`src/rtl/puf_ctrl_pkg.sv`:
```
`default_nettype none
// ============================================================================
// Module      : puf_ctrl_pkg
// Description : Shared types and constants for the ring-oscillator PUF
//               challenge sequencer: FSM state encoding, ring-phase flag,
//               default phase lengths and small elaboration-time helpers.
// Revision    : 1.0 - initial release
// ============================================================================
package puf_ctrl_pkg;

  // Sequencer states, explicitly 3 bits wide
  typedef enum logic [2:0] {
    S_IDLE    = 3'd0,
    S_CLEAR   = 3'd1,
    S_SETTLE  = 3'd2,
    S_RUN     = 3'd3,
    S_HOLD    = 3'd4,
    S_CAPTURE = 3'd5,
    S_COMPARE = 3'd6,
    S_DONE    = 3'd7
  } state_t;

  // Which ring of the current response bit is being measured
  typedef enum logic {
    RING_A = 1'b0,
    RING_B = 1'b1
  } ring_t;

  // Default phase lengths in clock cycles
  localparam int c_def_settle_cycles = 4;
  localparam int c_def_window_cycles = 1000;
  localparam int c_def_hold_cycles   = 4;

  // Largest of three values, used to size the shared phase timer
  function automatic int max3(input int a, input int b, input int c);
    int m;
    m = (a > b) ? a : b;
    return (m > c) ? m : c;
  endfunction

  // $clog2 that never returns a zero width
  function automatic int clog2_min1(input int v);
    return (v > 1) ? $clog2(v) : 1;
  endfunction

endpackage
`default_nettype wire

```
`src/rtl/puf_phase_timer.sv`:
```
`default_nettype none
// ============================================================================
// Module      : puf_phase_timer
// Description : Loadable down-counter shared by the SETTLE, RUN and HOLD
//               phases. Loading N-1 yields a phase of exactly N cycles; tc is
//               high while the count sits at zero. The counter stops at zero
//               rather than wrapping.
// Revision    : 1.0 - initial release
// ============================================================================
module puf_phase_timer #(
  parameter int WIDTH = 4
) (
  input  logic             clk,
  input  logic             rst_n,
  input  logic             load,
  input  logic [WIDTH-1:0] load_val,
  output logic             tc
);

  logic [WIDTH-1:0] r_cnt;

  // Reload on phase entry, otherwise count down and park at zero
  always_ff @(posedge clk or negedge rst_n) begin
    if (!rst_n) begin
      r_cnt <= '0;
    end else if (load) begin
      r_cnt <= load_val;
    end else if (r_cnt != '0) begin
      r_cnt <= r_cnt - 1'b1;
    end
  end

  assign tc = (r_cnt == '0);

endmodule
`default_nettype wire

```
`src/rtl/puf_challenge_sequencer.sv`:
```
`default_nettype none
// ============================================================================
// Module      : puf_challenge_sequencer
// Description : Drives the ring-oscillator PUF chain. For each response bit
//               it measures ring A then ring B over a fixed window
//               (CLEAR / SETTLE / RUN / HOLD / CAPTURE), compares the two
//               counts and assembles the response. Optional build macro
//               PUF_TIE_MASK_EN adds a tie_mask output flagging equal counts.
// Revision    : 1.0 - initial release
// ============================================================================
module puf_challenge_sequencer
  import puf_ctrl_pkg::*;
#(
  parameter int SEL_W         = 2,
  parameter int COUNT_W       = 32,
  parameter int RESP_BITS     = 4,
  parameter int SETTLE_CYCLES = c_def_settle_cycles,
  parameter int WINDOW_CYCLES = c_def_window_cycles,
  parameter int HOLD_CYCLES   = c_def_hold_cycles
) (
  input  logic                         clk,
  input  logic                         rst_n,
  input  logic                         start,
  input  logic [2*SEL_W*RESP_BITS-1:0] challenge,
  output logic                         busy,
  output logic                         done,
  output logic [RESP_BITS-1:0]         response,
  output logic [SEL_W-1:0]             mux_sel,
  output logic                         puf_enable,
  output logic                         reset_counter,
`ifdef PUF_TIE_MASK_EN
  output logic [RESP_BITS-1:0]         tie_mask,
`endif
  input  logic [COUNT_W-1:0]           count_in
);

  localparam int c_chal_w = 2 * SEL_W * RESP_BITS;
  localparam int c_idx_w  = clog2_min1(RESP_BITS);
  localparam int c_tmr_w  = clog2_min1(max3(SETTLE_CYCLES, WINDOW_CYCLES, HOLD_CYCLES));

  state_t               r_state;
  state_t               w_next_state;
  ring_t                r_ring;
  logic [c_chal_w-1:0]  r_chal;
  logic [COUNT_W-1:0]   r_count_a;
  logic [COUNT_W-1:0]   r_count_b;
  logic [c_idx_w-1:0]   r_idx;
  logic [RESP_BITS-1:0] r_response;
  logic [SEL_W-1:0]     r_mux_sel;

  logic                 w_tmr_load;
  logic [c_tmr_w-1:0]   w_tmr_load_val;
  logic                 w_tmr_tc;
  logic                 w_last;
  logic [c_idx_w-1:0]   w_next_idx;
  logic [c_chal_w-1:0]  w_chal_b_shift;
  logic [c_chal_w-1:0]  w_chal_next_a_shift;
  logic [SEL_W-1:0]     w_sel_b;
  logic [SEL_W-1:0]     w_sel_next_a;

  // Ring selects: B of the current bit, and A of the following bit
  assign w_last              = (r_idx == c_idx_w'(RESP_BITS - 1));
  assign w_next_idx          = r_idx + 1'b1;
  assign w_chal_b_shift      = r_chal >> (int'(r_idx) * 2 * SEL_W + SEL_W);
  assign w_chal_next_a_shift = r_chal >> (int'(w_next_idx) * 2 * SEL_W);
  assign w_sel_b             = w_chal_b_shift[SEL_W-1:0];
  assign w_sel_next_a        = w_chal_next_a_shift[SEL_W-1:0];

  // State register; async reset drops puf_enable at once via the output decode
  always_ff @(posedge clk or negedge rst_n) begin
    if (!rst_n) begin
      r_state <= S_IDLE;
    end else begin
      r_state <= w_next_state;
    end
  end

  // Next-state decode
  always_comb begin
    w_next_state = r_state;
    case (r_state)
      S_IDLE:    if (start) w_next_state = S_CLEAR;
      S_CLEAR:   w_next_state = S_SETTLE;
      S_SETTLE:  if (w_tmr_tc) w_next_state = S_RUN;
      S_RUN:     if (w_tmr_tc) w_next_state = S_HOLD;
      S_HOLD:    if (w_tmr_tc) w_next_state = S_CAPTURE;
      S_CAPTURE: w_next_state = (r_ring == RING_A) ? S_CLEAR : S_COMPARE;
      S_COMPARE: w_next_state = w_last ? S_DONE : S_CLEAR;
      S_DONE:    w_next_state = S_IDLE;
      default:   w_next_state = S_IDLE;
    endcase
  end

  // Output decode: chain controls and system handshake come straight from state
  always_comb begin
    busy          = 1'b1;
    done          = 1'b0;
    puf_enable    = 1'b0;
    reset_counter = 1'b0;
    case (r_state)
      S_IDLE:  busy = 1'b0;
      S_DONE:  begin busy = 1'b0; done = 1'b1; end
      S_CLEAR: reset_counter = 1'b1;
      S_RUN:   puf_enable = 1'b1;
      default: ;
    endcase
  end

  // Timer is reloaded on every entry into a timed phase with that phase's length
  always_comb begin
    w_tmr_load     = (w_next_state != r_state);
    w_tmr_load_val = '0;
    case (w_next_state)
      S_SETTLE: w_tmr_load_val = c_tmr_w'(SETTLE_CYCLES - 1);
      S_RUN:    w_tmr_load_val = c_tmr_w'(WINDOW_CYCLES - 1);
      S_HOLD:   w_tmr_load_val = c_tmr_w'(HOLD_CYCLES - 1);
      default:  w_tmr_load     = 1'b0;
    endcase
  end

  puf_phase_timer #(
    .WIDTH (c_tmr_w)
  ) u_phase_timer (
    .clk      (clk),
    .rst_n    (rst_n),
    .load     (w_tmr_load),
    .load_val (w_tmr_load_val),
    .tc       (w_tmr_tc)
  );

  // Datapath: latch challenge, steer the mux on CLEAR entry, capture and compare
  always_ff @(posedge clk or negedge rst_n) begin
    if (!rst_n) begin
      r_ring     <= RING_A;
      r_chal     <= '0;
      r_count_a  <= '0;
      r_count_b  <= '0;
      r_idx      <= '0;
      r_response <= '0;
      r_mux_sel  <= '0;
    end else begin
      case (r_state)
        S_IDLE: begin
          if (start) begin
            r_chal     <= challenge;
            r_idx      <= '0;
            r_ring     <= RING_A;
            r_response <= '0;
            r_mux_sel  <= challenge[SEL_W-1:0];
          end
        end
        S_CAPTURE: begin
          if (r_ring == RING_A) begin
            r_count_a <= count_in;
            r_ring    <= RING_B;
            r_mux_sel <= w_sel_b;
          end else begin
            r_count_b <= count_in;
          end
        end
        S_COMPARE: begin
          r_response[r_idx] <= (r_count_a > r_count_b);
          r_ring            <= RING_A;
          if (!w_last) begin
            r_idx     <= w_next_idx;
            r_mux_sel <= w_sel_next_a;
          end
        end
        default: ;
      endcase
    end
  end

  assign response = r_response;
  assign mux_sel  = r_mux_sel;

`ifdef PUF_TIE_MASK_EN
  logic [RESP_BITS-1:0] r_tie_mask;

  // Flag bits whose two counts were equal so firmware can discard them
  always_ff @(posedge clk or negedge rst_n) begin
    if (!rst_n) begin
      r_tie_mask <= '0;
    end else if ((r_state == S_IDLE) && start) begin
      r_tie_mask <= '0;
    end else if (r_state == S_COMPARE) begin
      r_tie_mask[r_idx] <= (r_count_a == r_count_b);
    end
  end

  assign tie_mask = r_tie_mask;
`else
  // Tie tracking is not built; the response path is unchanged.
`endif

endmodule
`default_nettype wire

```
`config.mk`:
```
export PLATFORM = ihp-sg13g2
export DESIGN_NAME = puf_challenge_sequencer
export DESIGN_NICKNAME = d
export VERILOG_FILES = /design/src/rtl/puf_ctrl_pkg.sv /design/src/rtl/puf_phase_timer.sv /design/src/rtl/puf_challenge_sequencer.sv
export SDC_FILE = /design/constraint.sdc
export NUM_CORES = 1
export LEC_CHECK = 0
export ABC_AREA = 1
export BUFFER_PORTS_ARGS = -buffer_cell sg13g2_buf_2
export CORE_MARGIN = 20
export CORE_UTILIZATION = 35
export DETAILED_ROUTE_END_ITERATION = 8
export PLACE_DENSITY = 0.62
export SLEW_MARGIN = 15
export SYNTH_ARGS = -nofsm -noshare
export SYNTH_HDL_FRONTEND = slang
export SYNTH_SLANG_ARGS = --single-unit
```
`constraint.sdc`:
```
create_clock -name clk -period 1.4 [get_ports clk]
set_input_delay 0.07 -clock clk [delete_from_list [all_inputs] [get_ports clk]]
set_output_delay 0.07 -clock clk [all_outputs]
set_load 0.1 [all_outputs]
```
==> results of run 1 <==
stage by stage:
step | total power, mW | cell area (um2) | setup TNS [ns] | worst slack (ns)
floorplan | 3.85 | 9120 | -1.07 | -0.150
global placement | 3.97 | 10100 | 0 | 0.00526
detailed placement | 3.98 | 10100 | -0.187 | -0.0338
CTS | 6.67 | 11800 | -0.0777 | -0.0223
global route | 6.82 | 12000 | -1.56 | -0.191
finish | 6.63 | 12000 | -0.250 | -0.0486
registers in the layout (all words and copies together) (netlist names):
name                 cells
mux_sel                  2
r_ring                   1
u_phase_timer.r_cnt     10
r_state                  3
r_chal                  16
r_count_b               32
response                 4
r_idx                    2
r_count_a               32
timing repair:
item                                    4_1_cts  5_1_grt
hold buffers                                 48        1
resized for setup                             6       28
pin swaps                                     0       13
setup buffers                                 4       12
endpoints found under the hold margin        80        1
endpoints found under the setup margin       12       32
kinds of logic after synthesis:
| kind of cell | after synthesis | synth area share |
|---|---|---|
| AOI/OAI and AO/OA | 105 | 0.111 |
| buffers and inverters | 100 | 0.0678 |
| and+or+nand+nor | 213 | 0.197 |
| DFF | 102 | 0.550 |
| xor gates and xnor gates | 4 | 0.00640 |
| muxes | 34 | 0.0680 |
worst max path at each step:
stage | to | slack [ns] | cells after the start | start
6_report | u_phase_timer.r_cnt[5] | -0.05 | 15 | u_phase_timer.r_cnt[1]
5_1_grt | u_phase_timer.r_cnt[5] | -0.19 | 15 | u_phase_timer.r_cnt[1]
4_1_cts | u_phase_timer.r_cnt[5] | -0.02 | 15 | u_phase_timer.r_cnt[1]
3_5_place_dp | u_phase_timer.r_cnt[5] | -0.03 | 13 | u_phase_timer.r_cnt[3]
3_3_place_gp | u_phase_timer.r_cnt[2] | 0.005 | 13 | u_phase_timer.r_cnt[3]
2_1_floorplan | u_phase_timer.r_cnt[6] | -0.15 | 11 | r_state[0]
layer usage:
| layer | wire length, um | share of wire |
|---|---|---|
| Metal2 | 9810 | 0.58 |
| Metal3 | 6920 | 0.41 |
| Metal4 | 296 | 0.017 |
| Metal5 | 0 | 0 |
final cells by class:
type	instances	share of cell area
flip-flops and latches	102	0.417
multi-input cells	356	0.300
repair buffers	208	0.177
clock buffers	17	0.0624
inverters	83	0.0393
clock inverters	10	0.00454
Yosys cell counts (5+ instances only):
cell type | number | area share
nor2_2 | 5 | 0.0060
a22oi_1 | 18 | 0.022
dfrbpq_1 | 102 | 0.55
buf_1 | 14 | 0.011
nor3_1 | 13 | 0.013
nand4_1 | 5 | 0.0060
nor2b_1 | 17 | 0.017
mux2_1 | 34 | 0.068
nand2_1 | 66 | 0.053
nand2_2 | 11 | 0.013
a21oi_1 | 37 | 0.037
nand2b_1 | 11 | 0.011
nand3_1 | 14 | 0.014
nor2_1 | 60 | 0.048
inv_1 | 83 | 0.050
o21ai_1 | 45 | 0.045
layout by cell type, fill, tap and decap left out, drive strengths merged, types with 18 or more instances in the layout:
master,n
dlygate4sd3,49
nor2b,18
a22oi,18
inv,93
dfrbpq,102
nand2,77
a21oi,37
nor2,65
mux2,34
o21ai,45
buf,176
where the power goes:
part | total [mW] | switching (mW) | internal [mW]
clock | 2.59 | 0.855 | 1.73
combinational | 0.274 | 0.119 | 0.155
sequential | 3.77 | 0.0109 | 3.76
total | 6.63 | 0.985 | 5.64
tightest hold or removal path: stages:
cell     delay (ns)
buf_2          0.06
nand2_1        0.06
inv_1          0.04
nor2_1         0.04
inv_1          0.04
buf_1          0.08
o21ai_1        0.05
==> metrics, run 1 <==
Max FO, Critical Path 6; r2r startpoint u_phase_timer.r_cnt[1]; minimum period implied by the final worst setup slack 1.45 ns; Finished Core Util 0.482; global routing usage on Metal4 0; max_slew headroom 0.887; GRT busiest layer Metal2; H-Tree Depth 4; Slew @ Worst Pin 0.284 ns; first drt pass iteration count 4; R2R depth 15; Hold Path Class in2reg; WS Path Type reg2reg; pin count of the biggest net entering global routing 17; Root Driver buf_8; Sink Count 102; CP delay by family, top simple AND/OR/NAND/NOR gates; Die W 201 um; CTS tree built; worst endpoint required time 1.57 ns; GR Overflow Total 0; Synth Instances 558; fin worst setup slack -0.0486 ns; ANT nets after route 0; Final setup viols 6; hpwl dp 12800 um; hold slack final 0.177 ns; first-pass GRT wire length 27200 um; clock skew 0.00623 ns; Ys Warns 1; max frequency 690 MHz; register area 5000 um2; Power Density 552 nW/um2; Yosys reg bits 102; Syn Area/Cell 16.3 um2; worst min-delay path startpoint start; Metal2 capacity usage during global routing 0.153; # IOs 61; worst endpoint data arrival time 1.62 ns; CP max-delay cell dfrbpq_1; Post-route DRC 0; Synth Flop Type dfrbpq_1; Max Slew Vio Count 0; buffers and inverters on the worst path 2; clock slew at reported path FFs 0.03 ns; placed cell count 684; via count of the routed design 4286; Total GRT Usage 0.0576; Nets 819; Worst Hold Path Cells 7; CP Cell Sequence nor2_2 > nand2_2 > nor3_2 > nand4_1 > buf_4 > nor2_2 > nor2_2 > nor2_2 > nand2_2 > nand2_2 > nand3_1 > nand3_1 > buf_8 > nand2_2 > nor2b_1; port buffer count 60; initial core utilization 0.364; fillers 1462; core box area 24900 um2; Tcrit/Tclk final 1.03; slowest cell delay on critical path 0.18 ns; Setup crit end kind register; pins over their fanout limit 1; share of cells above drive strength 1 0.186; Hold Path Sink r_idx[0]; area occupied by multi-input gates 3600 um2; CTS Buffer Depth 2; RSZ-0062 raised after global routing true; failing checks max-fanout violations, negative setup slack; # Taps 0; Final Hold Violating Endpoints 0; initial antenna violation count 0; routed vias/inst 5.52; ANT cells 0; P_leak 890 nW; Critical R2R Capture u_phase_timer.r_cnt[5]; RD Place Congestion 0.479; maxcap violations 0; WL/cell 21.9 um; Critical Path Source Type register; vias in the first global route 4423; Routed WL 17000 um; Max VDD drop 25100 uV; status finished with violations; Metal3 Track Usage GR 0.0851; Area Growth Syn to Fin 32.2%; Post-Layout Cell Count 776; die area 40400 um2; TritonCTS buffer count 17; num rows 41; Cell Area, Synth 9080 um2; syn_nets 609; Die Y 201 um; Worst-Skew Late Latency 0.30 ns; Starting DRT DRC Count 102; FF-to-FF setup slack -0.05 ns; Synth cell types 27; register area share after synthesis 0.550
(Power assumes the default switching activity.)
==> run 2, diff against run 1 <==
--- a/config.mk
+++ b/config.mk
@@ -11,6 +11,7 @@
 export CORE_UTILIZATION = 35
 export DETAILED_ROUTE_END_ITERATION = 8
 export PLACE_DENSITY = 0.62
+export SKIP_LAST_GASP = 1
 export SLEW_MARGIN = 15
 export SYNTH_ARGS = -nofsm -noshare
 export SYNTH_HDL_FRONTEND = slang
==> metrics, run 2 (synthesized netlist as in run 1, its figures left out) <==
commonest non-fill, non-tap cell in the layout dfrbpq_1; port buffer count 60 (unchanged); Die W 201 um (unchanged); share of cells above drive strength 1 0.184 (-0.00129); WS Path Type reg2reg; maxcap violations 0 (unchanged); failing checks max-fanout violations, negative setup slack; # Taps 0 (unchanged); first-pass GRT wire length 27200 um (unchanged); pin count of the biggest net entering global routing 17 (unchanged); most frequent cells in the layout 98 x dfrbpq_1, 88 x inv_1, 86 x buf_1; Metal2 WL 9970 um (+1.6%); Flop pwr share 0.568 (about the same); dpl ws -0.0338 ns (unchanged); Max Slew Vio Count 0 (unchanged); Sink Count 102 (unchanged); sw frac 0.149 (+0.000599); Area Growth Syn to Fin 32.2% (about the same); # IOs 61 (unchanged); clock slew at reported path FFs 0.03 ns (about the same); initial antenna violation count 0 (unchanged); ANT cells 0 (unchanged); Final Hold Violating Endpoints 0 (unchanged); minimum period implied by the final worst setup slack 1.45 ns (+0.00168 ns); NetSw 990 uW (+0.48%); num rows 41 (unchanged); Die Y 201 um (unchanged); max_slew headroom 0.887 (about the same); hpwl dp 12800 um (unchanged); first drt pass iteration count 4 (unchanged); combinational power share 0.041 (about the same); post-route cell area 12000 um2 (about the same); Total GRT Usage 0.0576 (unchanged); RD Place Congestion 0.479 (unchanged); Hold Path Class in2reg; initial core utilization 0.364 (unchanged); WL/cell 22.0 um (+0.11%); die area 40400 um2 (unchanged); Power Density 553 nW/um2 (+0.11%); Critical Path Source Type register; TritonCTS buffer count 17 (unchanged); pins over their fanout limit 1 (unchanged); via count of the routed design 4286 (unchanged); H-Tree Depth 4 (unchanged); Post-DP Area 10100 um2 (unchanged); core box area 24900 um2 (unchanged); Final setup viols 7 (+1); CTS Buffer Depth 2 (unchanged); routed vias/inst 5.52 (unchanged); Regs by FF count r_count_a: 32 flops, r_count_b: 32 flops, r_chal: 16 flops; Metal4 Routed Length 187 um (-37%); Root Driver buf_8; Starting DRT DRC Count 103 (+0.98%); Worst-Skew Late Latency 0.30 ns (about the same); RSZ-0062 raised after global routing true; Nets 819 (unchanged); Max FO, Critical Path 6 (unchanged); cell internal pwr 5.64 mW (about the same); clock power share 0.391 (about the same); clock skew 0.00572 ns (-0.000507 ns); Setup crit end kind register; worst endpoint required time 1.57 ns (about the same); Routed WL 17000 um (+0.11%); Metal3 WL 6890 um (-0.40%); worst endpoint data arrival time 1.62 ns (about the same); Max VDD drop 25200 uV (+0.48%); vias in the first global route 4427 (+0.090%); fin worst setup slack -0.0502 ns (-0.00168 ns); max frequency 690 MHz (-0.12%); status finished with violations; CTS tree built; P_leak 891 nW (about the same); Tcrit/Tclk final 1.04 (+0.00120); ANT nets after route 0 (unchanged); Slew @ Worst Pin 0.284 ns (-0.0000167 ns); Post-route DRC 0 (unchanged); GR Overflow Total 0 (unchanged)
-- run 2: cell types whose count changed in the layout (fill, tap and decap cells not counted) --
| cell | previous run | this run |
|---|---|---|
| nor2_1 | 54 | 55 |
| nor2_2 | 11 | 10 |
-- run 2: metal layers --
metal,global-route usage,vias to the layer above,part of all wire
Metal1,-,2329,-
Metal2,0.153,1917,0.58
Metal3,0.0851,40,0.40
Metal4,0,0,0.011
Metal5,0,-,0
-- run 2: power by group through the flow --
stage | Clock, mW | Combinational, mW | Sequential, mW
after floorplan | 0 | 0.0606 | 3.79
after global placement | 0 | 0.177 | 3.79
after detailed placement | 0 | 0.182 | 3.79
after CTS | 2.64 | 0.267 | 3.76
after global routing | 2.75 | 0.299 | 3.77
final | 2.59 | 0.274 | 3.77
-- run 2: final cells by class --
class / instances / area, um2
clock buffer: 17 / 749
clock inverter: 10 / 54.4
fill: 1463 / 12900
inverter: 83 / 472
multi-input combinational: 356 / 3590
sequential: 102 / 5000
timing repair buffer: 208 / 2130
-- run 2: final timing paths --
check | from | to | slack [ns] | cells past startpoint
worst max-delay path | u_phase_timer.r_cnt[1] | u_phase_timer.r_cnt[5] | -0.05 | 15
worst min-delay path | start | r_idx[0] | 0.18 | 7
worst min register to register | response[1] | response[1] | 0.29 | 2
min in group asynchronous | rst_n | r_idx[1] | 0.38 | 2
worst max register to register | u_phase_timer.r_cnt[1] | u_phase_timer.r_cnt[5] | -0.05 | 15
max in group asynchronous | rst_n | r_count_b[16] | 0.48 | 4
-- run 2: stage by stage --
step | TNS [ns] | utilization | power, mW | instances | hold slack (ns)
3_5_place_dp | -0.187 | 0.407 | 3.98 | 684 | 0.245
6_report | -0.264 | 0.481 | 6.63 | 776 | 0.176
3_3_place_gp | 0 | 0.407 | 3.97 | 684 | 0.244
2_1_floorplan | -1.07 | - | 3.85 | 558 | 0.167
4_1_cts | -0.0777 | 0.474 | 6.67 | 763 | 0.0101
5_1_grt | -1.57 | 0.481 | 6.82 | 776 | 0.218
-- run 2: what timing repair did --
item	4_1_cts	5_1_grt
setup buffers	4	12
cloned	0	0
endpoints found under the setup margin	12	32
hold buffers	48	1
resized for setup	6	27
pin swaps	0	13
endpoints found under the hold margin	80	1
-- run 2: worst max-delay path: stages, from the launching register on --
cell and delay (ns):
dfrbpq_1 0.18, nor2_2 0.07, nand2_2 0.06, nor3_2 0.11
nand4_1 0.12, buf_4 0.12, nor2_2 0.06, nor2_2 0.04
nor2_2 0.07, nand2_2 0.07, nand2_2 0.04, nand3_1 0.11
nand3_1 0.09, buf_8 0.09, nand2_2 0.04, nor2b_1 0.05
==> run 3, diff against run 2 <==
--- a/config.mk
+++ b/config.mk
@@ -11,6 +11,7 @@
 export CORE_UTILIZATION = 35
 export DETAILED_ROUTE_END_ITERATION = 8
 export PLACE_DENSITY = 0.62
+export REMOVE_ABC_BUFFERS = 1
 export SKIP_LAST_GASP = 1
 export SLEW_MARGIN = 15
 export SYNTH_ARGS = -nofsm -noshare
==> metrics, run 3 (synthesized netlist as in run 1, its figures left out) <==
status finished with violations; failing checks max-fanout violations, negative setup slack; Root Driver buf_8; # Taps 0 (unchanged); Power Density 554 nW/um2 (+0.21%); Sink Count 102 (unchanged); most frequent cells in the layout 99 x dfrbpq_1, 89 x inv_1, 77 x buf_1; Routed WL 17200 um (+0.97%); WS Path Type reg2reg; clock power share 0.394 (+0.003); initial antenna violation count 0 (unchanged); Metal2 WL 9630 um (-3.4%); pins over their fanout limit 1 (unchanged); # IOs 61 (unchanged); maxcap violations 0 (unchanged); Worst-Skew Late Latency 0.31 ns (about the same); hold slack final 0.163 ns (-0.0121 ns); ANT cells 0 (unchanged); dpl ws -0.0955 ns (-0.0617 ns); via count of the routed design 4277 (-0.21%); Finished Core Util 0.481 (about the same); WL/cell 22.2 um (+1.1%); Sum Neg Setup Slack -0.225 ns (+0.0385 ns); cell internal pwr 5.64 mW (about the same); Tcrit/Tclk final 1.02 (-0.0112); commonest non-fill, non-tap cell in the layout dfrbpq_1; vias in the first global route 4517 (+2.0%); first-pass GRT wire length 27200 um (-0.11%); share of cells above drive strength 1 0.187 (+0.00282); hpwl dp 12900 um (+1.0%); Max VDD drop 7350 uV (-71%); port buffer count 60 (unchanged); Slew @ Worst Pin 0.280 ns (-0.00493 ns); RSZ-0062 raised after global routing true; clock skew 0.0196 ns (+0.0138 ns); ANT nets after route 0 (unchanged); minimum period implied by the final worst setup slack 1.43 ns (-0.0156 ns); first drt pass iteration count 4 (unchanged); RD Place Congestion 0.487 (+1.8%); TritonCTS buffer count 17 (unchanged); Max Slew Vio Count 0 (unchanged); FF-to-FF setup slack -0.03 ns (+0.02 ns); Hold Path Class in2reg; Nets 818 (-0.12%); placed cell count 678 (-0.88%); Post-Layout Cell Count 775 (-0.13%); initial core utilization 0.364 (unchanged); P_leak 893 nW (+0.22%); combinational power share 0.040 (about the same); Setup crit end kind register; die area 40400 um2 (unchanged); Metal4 Routed Length 338 um (+81%); Area Growth Syn to Fin 32.1% (about the same); GR Overflow Total 0 (unchanged); worst endpoint required time 1.60 ns (+0.03 ns); CTS Buffer Depth 2 (unchanged); H-Tree Depth 4 (unchanged); Post-route DRC 0 (unchanged); Flop pwr share 0.566 (-0.002); fin worst setup slack -0.0346 ns (+0.0156 ns); Critical Path Source Type register; Max FO, Critical Path 3 (-3); fillers 1444 (-1.3%); clock slew at reported path FFs 0.03 ns (about the same); Regs by FF count r_count_a: 32 flops, r_count_b: 32 flops, r_chal: 16 flops; Total GRT Usage 0.0581 (+0.000512); num rows 41 (unchanged); Final setup viols 10 (+3); NetSw 1.00 mW (+1.5%); core box area 24900 um2 (unchanged); Die W 201 um (unchanged); sw frac 0.151 (+0.00197); Final Hold Violating Endpoints 0 (unchanged); worst endpoint data arrival time 1.63 ns (about the same); R2R depth 16 (+1); routed vias/inst 5.52 (about the same); Metal3 WL 7250 um (+5.2%); pin count of the biggest net entering global routing 17 (unchanged); max frequency 697 MHz (+1.1%); Die Y 201 um (unchanged); max_slew headroom 0.889 (+0.00197); Worst Hold Path Cells 7 (unchanged); CTS tree built; Starting DRT DRC Count 155 (+50%)
==> run 3: worst max-delay path: stages, from the launching register on <==
cell      delay (ns)
dfrbpq_1        0.18
nor2_2          0.07
nand2_2         0.07
nor3_2          0.09
buf_2           0.10
buf_1           0.06
buf_1           0.06
buf_1           0.07
buf_1           0.08
buf_1           0.08
buf_1           0.08
buf_1           0.06
buf_1           0.09
a21oi_1         0.07
nand2b_2        0.12
nand2_2         0.04
nor2b_1         0.03
==> run 3: layout make-up <==
type | instances | area [um2] | share of cell area
Timing Repair Buffer | 207 | 2150 | 0.180
Inverter | 83 | 463 | 0.0386
Clock buffer | 17 | 749 | 0.0625
Sequential cell | 102 | 5000 | 0.417
Multi-Input combinational cell | 356 | 3570 | 0.298
Clock inverter | 10 | 54.4 | 0.00454
==> run 3: final timing paths <==
path,from,end
worst max-delay path,u_phase_timer.r_cnt[0],u_phase_timer.r_cnt[7]
worst min-delay path,start,r_idx[0]
worst max register to register,u_phase_timer.r_cnt[0],u_phase_timer.r_cnt[7]
worst min register to register,r_count_b[8],r_count_b[8]
max in group asynchronous,rst_n,r_count_b[24]
min in group asynchronous,rst_n,r_chal[6]
==> run 3: repair_timing <==
action                                  CTS  global route
hold buffers                             48             1
setup buffers                             3            20
endpoints found under the hold margin    80             2
endpoints found under the setup margin   14            63
gates resized for setup                   6            37
pin swaps                                 2            12
==> run 3: power by group through the flow <==
stage	Clock (mW)	Combinational (mW)	Sequential [mW]
finish	2.62	0.265	3.76
global route	2.78	0.292	3.76
CTS	2.67	0.264	3.76
detailed placement	0	0.178	3.79
global placement	0	0.175	3.79
floorplan	0	0.0606	3.79
==> run 3: routing by layer <==
| metal | part of all wire | global-route usage | vias up |
|---|---|---|---|
| Metal1 | - | - | 2329 |
| Metal2 | 0.56 | 0.145 | 1892 |
| Metal3 | 0.42 | 0.0927 | 56 |
| Metal4 | 0.020 | 0 | 0 |
| Metal5 | 0 | 0 | - |
==> run 3: stage by stage <==
| stage | total power, mW | cell area [um2] |
|---|---|---|
| after detailed placement | 3.97 | 10100 |
| after CTS | 6.69 | 11700 |
| after global routing | 6.84 | 12000 |
| final | 6.64 | 12000 |
| after floorplan | 3.85 | 8920 |
| after global placement | 3.97 | 10100 |
